==> src/rtl/memory_access.sv <==
// memory_access: MEM stage of the 5-stage core.
// Issues at most one data-memory request at a time, lines store data up with
// the byte lanes, extracts and extends load data, and registers the result
// into MEM/WB. Misaligned accesses never reach the bus; they retire at once
// without a register write and raise a one-cycle misalign_o pulse.
//
// Memory handshake: dmem_req_o is high for every cycle an aligned memop sits
// in MEM and has not yet been acknowledged. Address, write enable, byte
// enables and write data are stable while dmem_req_o is high, because
// stall_mem_o freezes the EX/MEM register feeding this stage. The transfer
// completes in the cycle where dmem_req_o and dmem_ack_i are both high; load
// data on dmem_rdata_i is sampled in that same cycle. An ack seen without a
// request is ignored.
module memory_access #(
    parameter int ADDR_WIDTH = 32,
    parameter int TIMEOUT    = 255
) (
    input  logic                  clk_i,
    input  logic                  rst_i,
    input  logic [31:0]           alu_result_mem_i,
    input  logic [31:0]           latest_rs2_value_mem_i,
    input  logic                  load_store_forward_sel_mem_i,
    input  logic                  reg_write_en_mem_i,
    input  logic                  is_load_instr_mem_i,
    input  logic                  is_store_instr_mem_i,
    input  logic [4:0]            rd_label_mem_i,
    input  logic [1:0]            wb_sel_mem_i,
    input  logic [31:0]           pc_mem_i,
    input  logic [2:0]            funct3_mem_i,
    output logic                  dmem_req_o,
    output logic                  dmem_we_o,
    output logic [ADDR_WIDTH-1:0] dmem_addr_o,
    output logic [3:0]            dmem_be_o,
    output logic [31:0]           dmem_wdata_o,
    input  logic                  dmem_ack_i,
    input  logic [31:0]           dmem_rdata_i,
    output logic                  stall_mem_o,
    output logic [31:0]           rd_value_mem_o,
    output logic [31:0]           rd_value_wb_o,
    output logic [4:0]            rd_label_wb_o,
    output logic                  reg_write_en_wb_o,
    output logic                  misalign_o,
    output logic                  bus_err_o,
    output logic                  state_dbg_o
);

    typedef enum logic {
        ST_IDLE = 1'b0,
        ST_WAIT = 1'b1
    } state_t;

    // The wait counter only needs to reach TIMEOUT; TIMEOUT = 0 disables it.
    localparam int               CNT_W     = (TIMEOUT > 0) ? $clog2(TIMEOUT + 1) : 1;
    localparam logic [CNT_W-1:0] TIMEOUT_C = CNT_W'(TIMEOUT);
    localparam logic [CNT_W-1:0] CNT_ONE   = CNT_W'(1);

    state_t           state_q;
    logic [CNT_W-1:0] wait_cnt_q;

    logic        mem_op;
    logic [1:0]  byte_off;
    logic        misaligned;
    logic        aligned_op;
    logic        timeout_hit;
    logic        abort;
    logic        stall;
    logic [31:0] store_data;
    logic [3:0]  lane_be;
    logic [31:0] load_shifted;
    logic [31:0] load_ext;
    logic [31:0] rd_value_mem;
    logic [31:0] wb_value;

    assign mem_op   = is_load_instr_mem_i | is_store_instr_mem_i;
    assign byte_off = alu_result_mem_i[1:0];

    // Half accesses need an even address, word accesses a multiple of four;
    // byte accesses (and the reserved size 11) are never misaligned.
    always_comb begin
        misaligned = 1'b0;
        case (funct3_mem_i[1:0])
            2'b01:   misaligned = mem_op & byte_off[0];
            2'b10:   misaligned = mem_op & (byte_off != 2'b00);
            default: misaligned = 1'b0;
        endcase
    end

    assign aligned_op = mem_op & ~misaligned;

    // Abort only once the counter has reached TIMEOUT and no ack arrived this
    // cycle; an ack in the last allowed cycle still completes the access.
    assign timeout_hit = (TIMEOUT != 0) && (state_q == ST_WAIT) && (wait_cnt_q == TIMEOUT_C);
    assign abort       = aligned_op & timeout_hit & ~dmem_ack_i;
    assign stall       = aligned_op & ~dmem_ack_i & ~abort;

    // Store data may come from the value that is being written back right now.
    assign store_data = load_store_forward_sel_mem_i ? rd_value_wb_o : latest_rs2_value_mem_i;

    // Byte enables follow the access size, shifted up to the addressed lane.
    always_comb begin
        lane_be = 4'b1111;
        case (funct3_mem_i[1:0])
            2'b00:   lane_be = 4'b0001 << byte_off;
            2'b01:   lane_be = 4'b0011 << byte_off;
            default: lane_be = 4'b1111;
        endcase
    end

    assign load_shifted = dmem_rdata_i >> {byte_off, 3'b000};

    // Extend the lane-aligned read data according to size and signedness.
    always_comb begin
        load_ext = load_shifted;
        case (funct3_mem_i)
            3'b000:  load_ext = {{24{load_shifted[7]}}, load_shifted[7:0]};
            3'b001:  load_ext = {{16{load_shifted[15]}}, load_shifted[15:0]};
            3'b010:  load_ext = load_shifted;
            3'b100:  load_ext = {24'h000000, load_shifted[7:0]};
            3'b101:  load_ext = {16'h0000, load_shifted[15:0]};
            default: load_ext = load_shifted;
        endcase
    end

    assign rd_value_mem = (wb_sel_mem_i == 2'b10) ? (pc_mem_i + 32'd4) : alu_result_mem_i;
    assign wb_value     = (wb_sel_mem_i == 2'b01) ? load_ext : rd_value_mem;

    assign dmem_req_o     = aligned_op;
    assign dmem_we_o      = aligned_op & is_store_instr_mem_i;
    assign dmem_addr_o    = {alu_result_mem_i[ADDR_WIDTH-1:2], 2'b00};
    assign dmem_be_o      = lane_be;
    assign dmem_wdata_o   = store_data << {byte_off, 3'b000};
    assign stall_mem_o    = stall;
    assign rd_value_mem_o = rd_value_mem;
    assign state_dbg_o    = state_q;

    // Request FSM, wait counter and MEM/WB register with error pulses.
    always_ff @(posedge clk_i) begin
        if (!rst_i) begin
            state_q           <= ST_IDLE;
            wait_cnt_q        <= '0;
            rd_value_wb_o     <= 32'd0;
            rd_label_wb_o     <= 5'd0;
            reg_write_en_wb_o <= 1'b0;
            misalign_o        <= 1'b0;
            bus_err_o         <= 1'b0;
        end else begin
            case (state_q)
                ST_IDLE: begin
                    wait_cnt_q <= '0;
                    if (aligned_op && !dmem_ack_i) begin
                        state_q    <= ST_WAIT;
                        wait_cnt_q <= CNT_ONE;
                    end
                end
                ST_WAIT: begin
                    if (!aligned_op || dmem_ack_i || abort) begin
                        state_q    <= ST_IDLE;
                        wait_cnt_q <= '0;
                    end else if (TIMEOUT != 0) begin
                        wait_cnt_q <= wait_cnt_q + CNT_ONE;
                    end
                end
                default: begin
                    state_q    <= ST_IDLE;
                    wait_cnt_q <= '0;
                end
            endcase

            if (stall) begin
                // Pipeline frozen: push a bubble, hold the rest of MEM/WB.
                reg_write_en_wb_o <= 1'b0;
                misalign_o        <= 1'b0;
                bus_err_o         <= 1'b0;
            end else begin
                rd_value_wb_o     <= wb_value;
                rd_label_wb_o     <= rd_label_mem_i;
                reg_write_en_wb_o <= reg_write_en_mem_i & ~is_store_instr_mem_i
                                     & ~misaligned & ~abort;
                misalign_o        <= misaligned;
                bus_err_o         <= abort;
            end
        end
    end

endmodule

==> config.mk <==
export PLATFORM = ihp-sg13g2
export DESIGN_NAME = memory_access
export DESIGN_NICKNAME = d
export VERILOG_FILES = /design/src/rtl/memory_access.sv
export SDC_FILE = /design/constraint.sdc
export NUM_CORES = 1
export LEC_CHECK = 0
export ABC_AREA = 1
export ABC_CLOCK_PERIOD_IN_PS = 4600
export BUFFER_PORTS_ARGS = -buffer_cell sg13g2_buf_2
export CAP_MARGIN = 20
export CELL_PAD_IN_SITES_DETAIL_PLACEMENT = 0
export CELL_PAD_IN_SITES_GLOBAL_PLACEMENT = 1
export CORE_MARGIN = 18
export CORE_UTILIZATION = 33
export DETAILED_ROUTE_END_ITERATION = 8
export PLACE_DENSITY = 0.8
export SLEW_MARGIN = 20
export SYNTH_ARGS = -nofsm -noshare
export SYNTH_HDL_FRONTEND = slang
export SYNTH_SLANG_ARGS = --single-unit
==> constraint.sdc <==
create_clock -name clk_i -period 4.6 [get_ports clk_i]
set_clock_uncertainty 0.1 [all_clocks]
set_input_delay 1.15 -clock clk_i [delete_from_list [all_inputs] [get_ports clk_i]]
set_output_delay 1.15 -clock clk_i [all_outputs]
set_load 0.02 [all_outputs]
; ---- Word level (Yosys, flattened, before mapping)
; Index checks and enable logic that the tools add are counted.
[op_classes]
n_eq_ne = 8
n_addsub = 2
n_shift = 4
n_reduce_logical = 10
mux = 12
n_bitwise = 18
[ops]
columns = cell, count
row1 = 32-bit case mux with 4 select lines, 1
row2 = 32-bit two-way mux, 3
row3 = 32-bit by 3-bit adder with 32-bit output (second input constant), 1
row4 = 32-bit by 5-bit left shift with 32-bit output, 1
row5 = 32-bit by 5-bit right shift with 32-bit output, 1
row6 = 8-bit case mux with 2 select lines, 1
row7 = 1-bit bitwise AND, 11
row8 = 8-bit by 1-bit adder with 8-bit output (second input constant), 1
row9 = 8-bit equality test (second input constant), 1
row10 = 8-bit two-way mux, 1
row11 = 4-bit case mux with 2 select lines, 1
row12 = 3-bit equality test (second input constant), 2
row13 = 1-bit inverter, 6
row14 = 2-bit by 1-bit equality test with 1-bit output (second input constant), 2
row15 = 2-bit equality test (second input constant), 2
row16 = 1-bit case mux with 2 select lines, 2
row17 = 1-bit by 2-bit left shift with 4-bit output (first input constant), 1
row18 = 2-bit by 2-bit left shift with 4-bit output (first input constant), 1
row19 = 3-bit by 1-bit equality test with 1-bit output (second input constant), 1
row20 = 3-bit logical NOT, 1
row21 = 1-bit two-way mux, 3
row22 = 1-bit logical AND, 2
row23 = 1-bit logical NOT, 2
row24 = 2-bit logical NOT, 1
row25 = other kinds (4), 5
[totals]
out_inout_bits = 144
input_bits = 145
ff_bits = 49
word_cells = 61

; ---- Logic depth before layout (Yosys ltp)
; Gate-level depths: netlist of run 1.
[depth]
depth_word = 10
ltp_mapped = 19
depth_no_buf = 18

; ---- Worst setup path after synthesis of run 1
; Ideal clock, no wire load.
[synth_timing]
path_type = in2out
startpoint = in pc_mem_i[3]
endpoint = out rd_value_mem_o[28]
path_buffers = 0
t_required_ps = 3350
slack_ps = 397
cell_stages = 14
arrival_ps = 2953
path_cell_list = nand2_2 -> nor3_2 -> nand4_1 -> nor3_2 -> nand4_1 -> nor3_2 -> nand4_1 -> nor3_2 -> nand3_1 -> nor2_1 -> nand2_2 -> xnor2_1 -> nand2_1 -> nand2_1
[synth_between]
elab_chain_len = 2
[synth_lines]
columns = element, line_no
row1 = "start, declared", 28  ; input logic [31:0] pc_mem_i,
row2 = 32-bit by 3-bit adder with 32-bit output, 124  ; assign rd_value_mem = (wb_sel_mem_i == 2'b10) ? (pc_mem_i + 32'd4) : alu_result_mem_i;
row3 = 32-bit two-way mux, 124
row4 = "end, declared", 38  ; output logic [31:0] rd_value_mem_o,
; No other way between the ends.

; ---- Worst setup path after layout of run 1
[layout_timing]
startpoint = in pc_mem_i[2]
endpoint = out rd_value_mem_o[31]
; Same word-level chain as after synthesis.

==> qor.txt, run 1 <==
gp weighted congestion: 0.618
Critical Path Start Type: input pin
Metal3 routed WL: 14800 um
tap cells: 0
data required time at the worst endpoint: 3.35 ns
Crit path buffers/inverters: 3
outcome: finished clean
Final Slew Violations: 0
critical path fanouts, max: 4
clock latency on the worst-skew pair: 0.17 ns
clock transition time at the flip-flop clock pins of the worst setup and hold paths: 0.03 ns
endpoints failing hold: 0
final wirelength: 30400 um
RSZ-0062 raised after global routing: false
capturing point of the worst reg2reg path: rd_value_wb_o[13]
post-synthesis area per instance: 10.9 sq um
Remaining DRCs: 0
routed via count divided by cell count: 5.31
endpoint class of the critical path: output pin
number of clock sinks: 49
root cell of the clock tree: buf_8
FF+latch count, synth: 49
number of max-fanout violations in the final report: 0
sum of internal, switching and leakage power: 1.26 mW
routed len/inst: 27.9 um
site row count: 41
aggregate global-route resource usage: 10.5%
fraction of final layout cells sized beyond drive strength 1: 28.3%
Max-slew headroom: 84.7%
count of max-cap constraint violations: 0
total placed instance area: 11000 sq um
final period demand of the worst path: 4.33 ns
cell count after synthesis: 749
summed instance area of the synthesized netlist: 8150 sq um
number of I/O pins: 289
setup slack of the worst register-to-register path: 2.21 ns
violation count after the first detailed-route iteration: 230
Metal3 routing resource usage after global routing: 18.4%
CTS Buffer Depth: 2
arrival time reported for the critical path endpoint: 3.08 ns
number of global-route vias before repair: 5991
GRT busiest layer: Metal2
total clock buffers created by CTS: 9
wire length of the first global-routing pass: 43100 um
Worst Min Path Start: rd_label_wb_o[3]
H-tree depth: 3
total inserted antenna cells: 0
share of the clock period used by the worst path: 94.1%
clock tree from TritonCTS: done
DR WL Metal4: 1020 um
Worst Setup Path Type: input pin to output pin
Pre-Repair DR Iteration Count: 5
Net Sw Frac: 28.7%
Main synth FF type: dfrbpq_1
Chip Height: 193 um
number of buffers added on ports: 286
finished layout cell area: 11300 sq um
routed via count: 5784
Core Footprint: 24300 sq um
startpoint of the worst register-to-register path: wait_cnt_q[0]
distinct cell type count of the synthesized netlist: 27
pwr dens: 112 nW/um^2
Metal2 routed wirelength after detailed routing: 14600 um
horizontal extent of the die: 193 um
power share of the clock group: 21.2%
number of cells on the worst hold path: 2
internal power consumption: 0.899 mW
antenna violations before repair: 0
hold-fix buffer count after cts: 0
Syn-to-layout area delta: 38.2%
depth of the worst register-to-register path: 20
slowest cell on the critical path: nand4_1
Fmax: 0.231 GHz
total global routing overflow: 0
sw power: 0.362 mW
quantity of gates resized following cts: 0
cell type with the highest occurrence count on the critical path: nor3_2
maximum number of pins on one net before global-route repair: 9
area enclosed by the die boundary: 37300 sq um
path length in cells of the critical path: 17
GRT Metal2 Usage: 24.4%
peak supply drop: 3030 uV
cell-by-cell trace of the critical path: buf_2 > nand2_2 > nor3_2 > nand4_1 > nor3_2 > nand4_1 > nor3_2 > nand4_1 > nor3_2 > nand3_1 > buf_4 > nor3_2 > nand2_2 > nand2_1 > nand3_1 > nand2_1 > buf_2
number of nets in the final layout: 1230
effective utilization at floorplan: 33.6%
share of synthesized area occupied by flip-flops and latches: 29.4%
slowest stage delay, CP: 0.20 ns
Leakage: 843 nW
share of power burned in registers: 49.4%
type of the worst min-delay path: register to register
final count of negative-setup-slack endpoints: 0
HPWL reported at the end of detailed placement: 26900 um
Setup TNS Final: 0 ns
slew at the pin with the worst max-slew slack: 0.383 ns
yosys warns: 1
Metal4 usage in global routing: 0%
Worst path top cell family by delay: simple AND/OR/NAND/NOR gates
worst hold path endpoint: rd_label_wb_o[3]
share of power burned in combinational logic: 29.3%
number of nets still failing antenna checks after routing: 0
[placed cells by master (no fill, tap or decap), drive strengths merged]
master	n
tielo	2
nor2b	5
a21o	9
inv	101
mux2	6
nor2	83
nand3	32
o21ai	101
and3	1
xor2	3
tiehi	49
buf	356
dfrbpq	49
a21oi	66
xnor2	3
a221oi	6
nor3	17
a22oi	16
nand4	4
and2	9
nand2b	32
nand2	140
[tightest hold or removal path, cell delays in order (launching register included)]
cell and delay [ns]:
dfrbpq_1 0.17, inv_1 0.03, o21ai_1 0.06
[worst max path at each step]
| stage | startpoint | end | slack [ns] |
|---|---|---|---|
| global route | pc_mem_i[2] | rd_value_mem_o[29] | 0.003 |
| finish | pc_mem_i[2] | rd_value_mem_o[31] | 0.27 |
| CTS | pc_mem_i[2] | rd_value_mem_o[31] | 0.19 |
| global placement | pc_mem_i[2] | rd_value_mem_o[31] | 0.21 |
| floorplan | pc_mem_i[3] | rd_value_mem_o[28] | 0.40 |
| detailed placement | pc_mem_i[2] | rd_value_mem_o[31] | 0.20 |
[area by class of cell]
| type | count | area (sq um) |
|---|---|---|
| clock buffer | 9 | 212 |
| clock inverter | 7 | 38.1 |
| fill | 1657 | 13000 |
| inverter | 94 | 517 |
| multi-input combinational | 533 | 4680 |
| sequential | 49 | 2400 |
| tie | 51 | 370 |
| timing repair buffer | 347 | 3050 |
[synth_stat cells (9+ instances only)]
master,instances,area share (%)
and2_1,9,1.0
nand2_1,134,12
o21ai_1,101,11
nor3_1,12,1.3
dfrbpq_1,49,29
a21oi_1,66,7.3
a22oi_1,16,2.1
nor2_1,83,7.4
inv_1,93,6.2
nand3_1,32,3.6
buf_1,66,5.9
a21o_1,9,1.4
nand2b_1,32,3.6
[through the flow]
step	setup WS, ns	utilization (%)	std cells	hold slack (ns)
finish	0.269	46.5	1090	0.200
detailed placement	0.198	45.3	1072	0.192
global placement	0.213	45.3	1072	0.184
CTS	0.195	46.4	1088	0.204
global route	0.00325	46.5	1090	0.226
floorplan	0.397	-	798	0.166
[power by group through the flow]
stage               combinational (mW)  clock (mW)  sequential, mW
finish                           0.370       0.268           0.624
global placement                 0.371           0           0.629
detailed placement               0.370           0           0.630
floorplan                        0.181           0           0.644
CTS                              0.371       0.274           0.624
global route                     0.405       0.289           0.626
[flip-flops by register name (all words and copies together) (netlist names)]
name and count:
rd_value_wb_o 32, misalign_o 1, rd_label_wb_o 5, bus_err_o 1, reg_write_en_wb_o 1, state_dbg_o 1
wait_cnt_q 8
[metal layers]
layer | vias to the layer above | share of wire [%]
Metal1 | 3059 | -
Metal2 | 2576 | 48
Metal3 | 149 | 49
Metal4 | 0 | 3.3
Metal5 | - | 0
[kinds of logic (layout without fill, tap and decap cells)]
| family | count (synthesis) | after routing | synth area share [%] |
|---|---|---|---|
| AOI/OAI and AO/OA | 198 | 198 | 23.2 |
| xor gates and xnor gates | 6 | 6 | 1.07 |
| buffers and inverters | 165 | 457 | 13.0 |
| DFF | 49 | 49 | 29.4 |
| muxes | 6 | 6 | 1.34 |
| other | 2 | 51 | 0.178 |
| and+or+nand+nor | 323 | 323 | 31.8 |
[timing repair]
| item | 4_1_cts | 5_1_grt |
|---|---|---|
| setup buffers | 0 | 2 |
| endpoints found under the hold margin | 0 | 0 |
| endpoints found under the setup margin | 0 | 6 |
Power figures use the tool's default switching activity.
==> inputs of run 2 (changes only) <==
--- a/config.mk
+++ b/config.mk
@@ -13,8 +13,10 @@
 export CELL_PAD_IN_SITES_GLOBAL_PLACEMENT = 1
 export CORE_MARGIN = 18
 export CORE_UTILIZATION = 33
+export CTS_BUF_LIST = sg13g2_buf_4 sg13g2_buf_8 sg13g2_buf_16
 export DETAILED_ROUTE_END_ITERATION = 8
 export PLACE_DENSITY = 0.8
+export SETUP_SLACK_MARGIN = 0.02
 export SLEW_MARGIN = 20
 export SYNTH_ARGS = -nofsm -noshare
 export SYNTH_HDL_FRONTEND = slang
==> run 2 against run 1 <==
Sequential share of layout area is essentially flat. Register-to-register slack is essentially flat. Largest cell class unchanged. Fmax shrank 0.50%. Via count grew 0.19%. Total power is essentially flat. Die area is the same. Highest routed layer is now Metal5. Combinational power is essentially flat.
==> qor.txt, run 2 (synthesis results as in run 1) <==
outcome: finished clean (unchanged)
HPWL reported at the end of detailed placement: 26900 um (unchanged)
H-tree depth: 3 (unchanged)
area enclosed by the die boundary: 37300 sq um (unchanged)
final wirelength: 30500 um (was 30400 um)
total global routing overflow: 0 (unchanged)
Syn-to-layout area delta: 38.3% (was 38.2%)
Reg with most FFs: rd_value_wb_o (unchanged)
routed via count divided by cell count: 5.31 (about the same)
quantity of gates resized following cts: 0 (unchanged)
clock tree from TritonCTS: done (unchanged)
Setup TNS Final: 0 ns (unchanged)
cell-by-cell trace of the critical path: buf_2 > nand2_2 > nor3_2 > nand4_1 > buf_2 > nor3_2 > nand4_1 > nor3_2 > nand4_1 > nor3_2 > nand3_1 > buf_4 > nor3_2 > nand2_2 > nand2_1 > nand3_1 > nand2_1 > buf_2 (was buf_2 > nand2_2 > nor3_2 > nand4_1 > nor3_2 > nand4_1 > nor3_2 > nand4_1 > nor3_2 > nand3_1 > buf_4 > nor3_2 > nand2_2 > nand2_1 > nand3_1 > nand2_1 > buf_2)
aggregate global-route resource usage: 10.5% (unchanged)
tap cells: 0 (unchanged)
filler cell count: 1657 (unchanged)
clock transition time at the flip-flop clock pins of the worst setup and hold paths: 0.03 ns (about the same)
peak supply drop: 3040 uV (was 3030 uV)
Chip Height: 193 um (unchanged)
total clock buffers created by CTS: 9 (unchanged)
effective utilization at floorplan: 33.6% (unchanged)
wire length of the first global-routing pass: 43100 um (unchanged)
depth of the worst register-to-register path: 20 (unchanged)
routed len/inst: 28.0 um (was 27.9 um)
final period demand of the worst path: 4.35 ns (was 4.33 ns)
number of global-route vias before repair: 5991 (unchanged)
pwr dens: 112 nW/um^2 (about the same)
sum of internal, switching and leakage power: 1.26 mW (about the same)
Pre-Repair DR Iteration Count: 5 (unchanged)
number of cells on the worst hold path: 2 (unchanged)
Core Footprint: 24300 sq um (unchanged)
total area of multi-input combinational cells: 4680 sq um (unchanged)
horizontal extent of the die: 193 um (unchanged)
Largest register FFs: 32 (unchanged)
number of I/O pins: 289 (unchanged)
cell type with the highest occurrence count on the critical path: nor3_2 (unchanged)
Largest regs: rd_value_wb_o x32, wait_cnt_q x8, rd_label_wb_o x5 (unchanged)
CTS Buffer Depth: 2 (unchanged)
Fmax: 0.230 GHz (was 0.231 GHz)
antenna violations before repair: 0 (unchanged)
routed via count: 5795 (was 5784)
arrival time reported for the critical path endpoint: 3.10 ns (was 3.08 ns)
count of max-cap constraint violations: 0 (unchanged)
number of clock sinks: 49 (unchanged)
Final Worst Setup Slack: 0.248 ns (was 0.269 ns)
Leakage: 842 nW (was 843 nW)
fraction of final layout cells sized beyond drive strength 1: 28.4% (was 28.3%)
gp weighted congestion: 0.618 (unchanged)
data required time at the worst endpoint: 3.35 ns (about the same)
root cell of the clock tree: buf_8 (unchanged)
violation count after the first detailed-route iteration: 296 (was 230)
slowest stage delay, CP: 0.19 ns (was 0.20 ns)
number of buffers added on ports: 286 (unchanged)
Worst Setup Path Type: input pin to output pin (unchanged)
number of nets in the final layout: 1231 (was 1230)
Crit path buffers/inverters: 4 (was 3)
number of nets still failing antenna checks after routing: 0 (unchanged)
share of the clock period used by the worst path: 94.6% (was 94.1%)
path length in cells of the critical path: 18 (was 17)
pre-CTS WS: 0.198 ns (unchanged)
type of the worst min-delay path: register to register (unchanged)
Worst path top cell family by delay: simple AND/OR/NAND/NOR gates (unchanged)
Final Slew Violations: 0 (unchanged)
commonest non-fill, non-tap cell in the layout: buf_2 (unchanged)
most frequent cells in the layout: buf_2, nand2_1, o21ai_1, inv_1, nor2_1 (unchanged)
Critical Path Start Type: input pin (unchanged)
area of all sequential standard cells: 2400 sq um (unchanged)
maximum number of pins on one net before global-route repair: 9 (unchanged)
total inserted antenna cells: 0 (unchanged)
site row count: 41 (unchanged)
slew at the pin with the worst max-slew slack: 0.373 ns (was 0.383 ns)
endpoint class of the critical path: output pin (unchanged)
slowest cell on the critical path: nand4_1 (unchanged)
Remaining DRCs: 0 (unchanged)
critical path fanouts, max: 4 (unchanged)
clock latency on the worst-skew pair: 0.18 ns (was 0.17 ns)
RSZ-0062 raised after global routing: false (unchanged)
final count of negative-setup-slack endpoints: 0 (unchanged)
endpoints failing hold: 0 (unchanged)
Max-slew headroom: 85.1% (was 84.7%)
number of max-fanout violations in the final report: 0 (unchanged)
## run 2: changes by cell type in the layout (fill, tap and decap cells not counted), sizes merged
cell	delta
buf	+1
## run 2: worst reg2reg max path: cells and delay by family (launching register included)
family          cells  stage delay [ns]
buf+inv             8             0.85
flops               1             0.20
compound gates      3             0.32
simple gates        9             0.82
## run 2: worst paths after layout
check	end	start	slack (ns)
worst min register to register	rd_label_wb_o[3]	rd_label_wb_o[3]	0.20
worst max register to register	rd_value_wb_o[13]	wait_cnt_q[0]	2.20
worst max-delay path	rd_value_mem_o[31]	pc_mem_i[2]	0.25
worst min-delay path	rd_label_wb_o[3]	rd_label_wb_o[3]	0.20
## run 2: per-stage QoR
stage | area (sq um) | hold WS, ns | utilization (%) | instances
2_1_floorplan | 8510 | 0.166 | - | 798
3_3_place_gp | 11000 | 0.184 | 45.3 | 1072
3_5_place_dp | 11000 | 0.192 | 45.3 | 1072
4_1_cts | 11200 | 0.204 | 46.4 | 1088
5_1_grt | 11300 | 0.226 | 46.5 | 1091
6_report | 11300 | 0.200 | 46.5 | 1091
## run 2: per-layer routing
layer | wire [um] | GRT usage (%) | vias to the layer above
Metal1 | - | - | 3059
Metal2 | 14900 | 24.4 | 2598
Metal3 | 14800 | 18.4 | 136
Metal4 | 876 | 0 | 2
Metal5 | 1 | 0 | -
## run 2: cell type report
cell class	instances	area share (%)
Clock inverter	7	0.338
Tie cell	51	3.28
Inverter	94	4.59
Clock buffer	9	1.88
Multi-Input combinational cell	533	41.5
Timing Repair Buffer	348	27.1
Sequential cell	49	21.3
## run 2: power by group
group | switching (mW) | total (mW) | internal, mW
clock network | 0.118 | 0.268 | 0.149
registers | 0.0112 | 0.624 | 0.613
logic | 0.233 | 0.371 | 0.138
total | 0.362 | 1.26 | 0.899
## run 2: repair_timing
item | 4_1_cts | 5_1_grt
endpoints found under the hold margin | 0 | 0
setup buffers | 0 | 3
hold buffers | 0 | 0
setup endpoints to repair | 0 | 6
==> inputs of run 3 (changes only) <==
--- a/config.mk
+++ b/config.mk
@@ -6,16 +6,16 @@
 export NUM_CORES = 1
 export LEC_CHECK = 0
 export ABC_AREA = 1
-export ABC_CLOCK_PERIOD_IN_PS = 4600
+export ABC_CLOCK_PERIOD_IN_PS = 5390
 export BUFFER_PORTS_ARGS = -buffer_cell sg13g2_buf_2
 export CAP_MARGIN = 20
 export CELL_PAD_IN_SITES_DETAIL_PLACEMENT = 0
 export CELL_PAD_IN_SITES_GLOBAL_PLACEMENT = 1
 export CORE_MARGIN = 18
-export CORE_UTILIZATION = 33
+export CORE_UTILIZATION = 35
 export CTS_BUF_LIST = sg13g2_buf_4 sg13g2_buf_8 sg13g2_buf_16
 export DETAILED_ROUTE_END_ITERATION = 8
-export PLACE_DENSITY = 0.8
+export PLACE_DENSITY = 0.84
 export SETUP_SLACK_MARGIN = 0.02
 export SLEW_MARGIN = 20
 export SYNTH_ARGS = -nofsm -noshare
==> constraint.sdc (replaced) <==
create_clock -name clk_i -period 5.39 [get_ports clk_i]
set_clock_uncertainty 0.1 [all_clocks]
set_input_delay 1.3475 -clock clk_i [delete_from_list [all_inputs] [get_ports clk_i]]
set_output_delay 1.3475 -clock clk_i [all_outputs]
set_load 0.02 [all_outputs]
==> run 3 against run 2 <==
Global-route usage grew 0.42 points. Final cell count shrank 0.64%. First-iteration DRC count grew 0.34%. Critical path depth shrank 2. Clock power shrank 16%. Utilization grew 2.2 points. Largest power group unchanged.
==> qor.txt, run 3 (synthesis results as in run 1) <==
total global routing overflow: 0 (unchanged)
Largest regs: rd_value_wb_o x32, wait_cnt_q x8, rd_label_wb_o x5 (unchanged)
number of global-route vias before repair: 5972 (was 5991)
routed via count divided by cell count: 5.31 (about the same)
arrival time reported for the critical path endpoint: 3.57 ns (was 3.10 ns)
HPWL reported at the end of detailed placement: 26700 um (was 26900 um)
RSZ-0062 raised after global routing: false (unchanged)
share of the clock period used by the worst path: 93.2%
Worst path top cell family by delay: simple AND/OR/NAND/NOR gates (unchanged)
Core Footprint: 23000 sq um (was 24300 sq um)
critical path fanouts, max: 5 (was 4)
aggregate global-route resource usage: 11.0% (was 10.5%)
quantity of gates resized following cts: 0 (unchanged)
total clock buffers created by CTS: 9 (unchanged)
number of buffers added on ports: 286 (unchanged)
worst hold path endpoint: wait_cnt_q[0] (was rd_label_wb_o[3])
final period demand of the worst path: 5.02 ns
depth of the worst register-to-register path: 19 (was 20)
Fmax: 0.199 GHz
cell-by-cell trace of the critical path: buf_2 > nand2_2 > nor3_2 > nand4_1 > nor3_2 > nand4_1 > nor3_2 > nand4_1 > nor3_2 > nand3_1 > nor3_2 > nand2_2 > nand2_1 > nand3_1 > nand2_1 > buf_2 (was buf_2 > nand2_2 > nor3_2 > nand4_1 > buf_2 > nor3_2 > nand4_1 > nor3_2 > nand4_1 > nor3_2 > nand3_1 > buf_4 > nor3_2 > nand2_2 > nand2_1 > nand3_1 > nand2_1 > buf_2)
Pre-Repair DR Iteration Count: 7 (was 5)
endpoints failing hold: 0 (unchanged)
Reg with most FFs: rd_value_wb_o (unchanged)
hold-fix buffer count after cts: 0 (unchanged)
total inserted antenna cells: 0 (unchanged)
endpoint class of the critical path: output pin (unchanged)
antenna violations before repair: 0 (unchanged)
setup slack of the worst register-to-register path: 3.08 ns (was 2.20 ns)
final wirelength: 30200 um (was 30500 um)
CTS Buffer Depth: 2 (unchanged)
Setup TNS Final: 0 ns (unchanged)
gp weighted congestion: 0.624 (was 0.618)
number of cells on the worst hold path: 1 (was 2)
Worst Min Path Start: wait_cnt_q[0] (was rd_label_wb_o[3])
cell type with the highest occurrence count on the critical path: nor3_2 (unchanged)
wire length of the first global-routing pass: 43000 um (was 43100 um)
peak supply drop: 2620 uV (was 3040 uV)
sum of internal, switching and leakage power: 1.07 mW (was 1.26 mW)
area enclosed by the die boundary: 35600 sq um (was 37300 sq um)
type of the worst min-delay path: register to register (unchanged)
root cell of the clock tree: buf_8 (unchanged)
violation count after the first detailed-route iteration: 297 (was 296)
routed len/inst: 27.9 um (was 28.0 um)
number of nets in the final layout: 1224 (was 1231)
Remaining DRCs: 0 (unchanged)
placed cell count: 1068 (was 1072)
fraction of final layout cells sized beyond drive strength 1: 28.3% (was 28.4%)
Crit path buffers/inverters: 2 (was 4)
final count of negative-setup-slack endpoints: 0 (unchanged)
routed via count: 5752 (was 5795)
count of max-cap constraint violations: 0 (unchanged)
Critical Path Start Type: input pin (unchanged)
capturing point of the worst reg2reg path: rd_value_wb_o[14] (was rd_value_wb_o[13])
number of I/O pins: 289 (unchanged)
Syn-to-layout area delta: 37.5% (was 38.3%)
number of max-fanout violations in the final report: 0 (unchanged)
Post-CTS Repair Setup Buffers: 0 (unchanged)
horizontal extent of the die: 189 um (was 193 um)
data required time at the worst endpoint: 3.94 ns (was 3.35 ns)
Worst Setup Path Type: input pin to output pin (unchanged)
slowest cell on the critical path: nand4_1 (unchanged)
clock latency on the worst-skew pair: 0.18 ns (about the same)
Final Worst Setup Slack: 0.368 ns (was 0.248 ns)
Max-slew headroom: 86.3% (was 85.1%)
commonest non-fill, non-tap cell in the layout: buf_2 (unchanged)
slew at the pin with the worst max-slew slack: 0.343 ns (was 0.373 ns)
number of nets still failing antenna checks after routing: 0 (unchanged)
tap cells: 0 (unchanged)
Chip Height: 189 um (was 193 um)
H-tree depth: 3 (unchanged)
outcome: finished clean (unchanged)
clock transition time at the flip-flop clock pins of the worst setup and hold paths: 0.03 ns (about the same)
Leakage: 777 nW (was 842 nW)
finished layout cell area: 11200 sq um (was 11300 sq um)
pre-CTS WS: 0.351 ns (was 0.198 ns)
most frequent cells in the layout: buf_2, nand2_1, o21ai_1, inv_1, nor2_1 (unchanged)
total placed instance area: 11000 sq um (about the same)
Final Slew Violations: 0 (unchanged)
number of clock sinks: 49 (unchanged)
maximum number of pins on one net before global-route repair: 9 (unchanged)
final non-filler cell total: 1084 (was 1091)
startpoint of the worst register-to-register path: wait_cnt_q[0] (unchanged)
clock tree from TritonCTS: done (unchanged)
effective utilization at floorplan: 35.4% (was 33.6%)
site row count: 40 (was 41)
pwr dens: 95.7 nW/um^2 (was 112 nW/um^2)
slowest stage delay, CP: 0.27 ns (was 0.19 ns)
Largest register FFs: 32 (unchanged)
-- run 3: area by class of cell --
type / count / area (sq um)
clock buffer: 9 / 212
tie: 51 / 370
timing repair buffer: 341 / 2990
multi-input combinational: 533 / 4680
clock inverter: 7 / 38.1
sequential: 49 / 2400
fill: 1517 / 11800
inverter: 94 / 517
-- run 3: worst max-delay path by stage --
stage	from	to	slack, ns	depth (start not counted)
final	pc_mem_i[2]	rd_value_mem_o[31]	0.37	16
after global routing	pc_mem_i[3]	rd_value_mem_o[31]	0.05	16
after CTS	pc_mem_i[2]	rd_value_mem_o[31]	0.35	16
after detailed placement	pc_mem_i[2]	rd_value_mem_o[31]	0.35	16
after global placement	pc_mem_i[2]	rd_value_mem_o[31]	0.40	16
after floorplan	pc_mem_i[3]	rd_value_mem_o[28]	0.79	14
-- run 3: report_power, final --
part | switching [mW] | total (mW) | internal [mW]
Combinational | 0.198 | 0.316 | 0.117
Clock | 0.0975 | 0.225 | 0.127
Sequential | 0.00952 | 0.533 | 0.523
Total | 0.306 | 1.07 | 0.767
-- run 3: per-stage QoR --
step	hold WS, ns	util (%)
3_5_place_dp	0.189	47.6
4_1_cts	0.198	48.7
6_report	0.197	48.7
3_3_place_gp	0.186	47.6
2_1_floorplan	0.166	-
5_1_grt	0.216	48.7
-- run 3: routing by layer --
metal | wire, um | share of wire [%] | up-vias | GRT usage, %
Metal1 | - | - | 3048 | -
Metal2 | 14700 | 49 | 2596 | 25.5
Metal3 | 14800 | 49 | 108 | 19.1
Metal4 | 773 | 2.6 | 0 | 0
Metal5 | 0 | 0 | - | 0
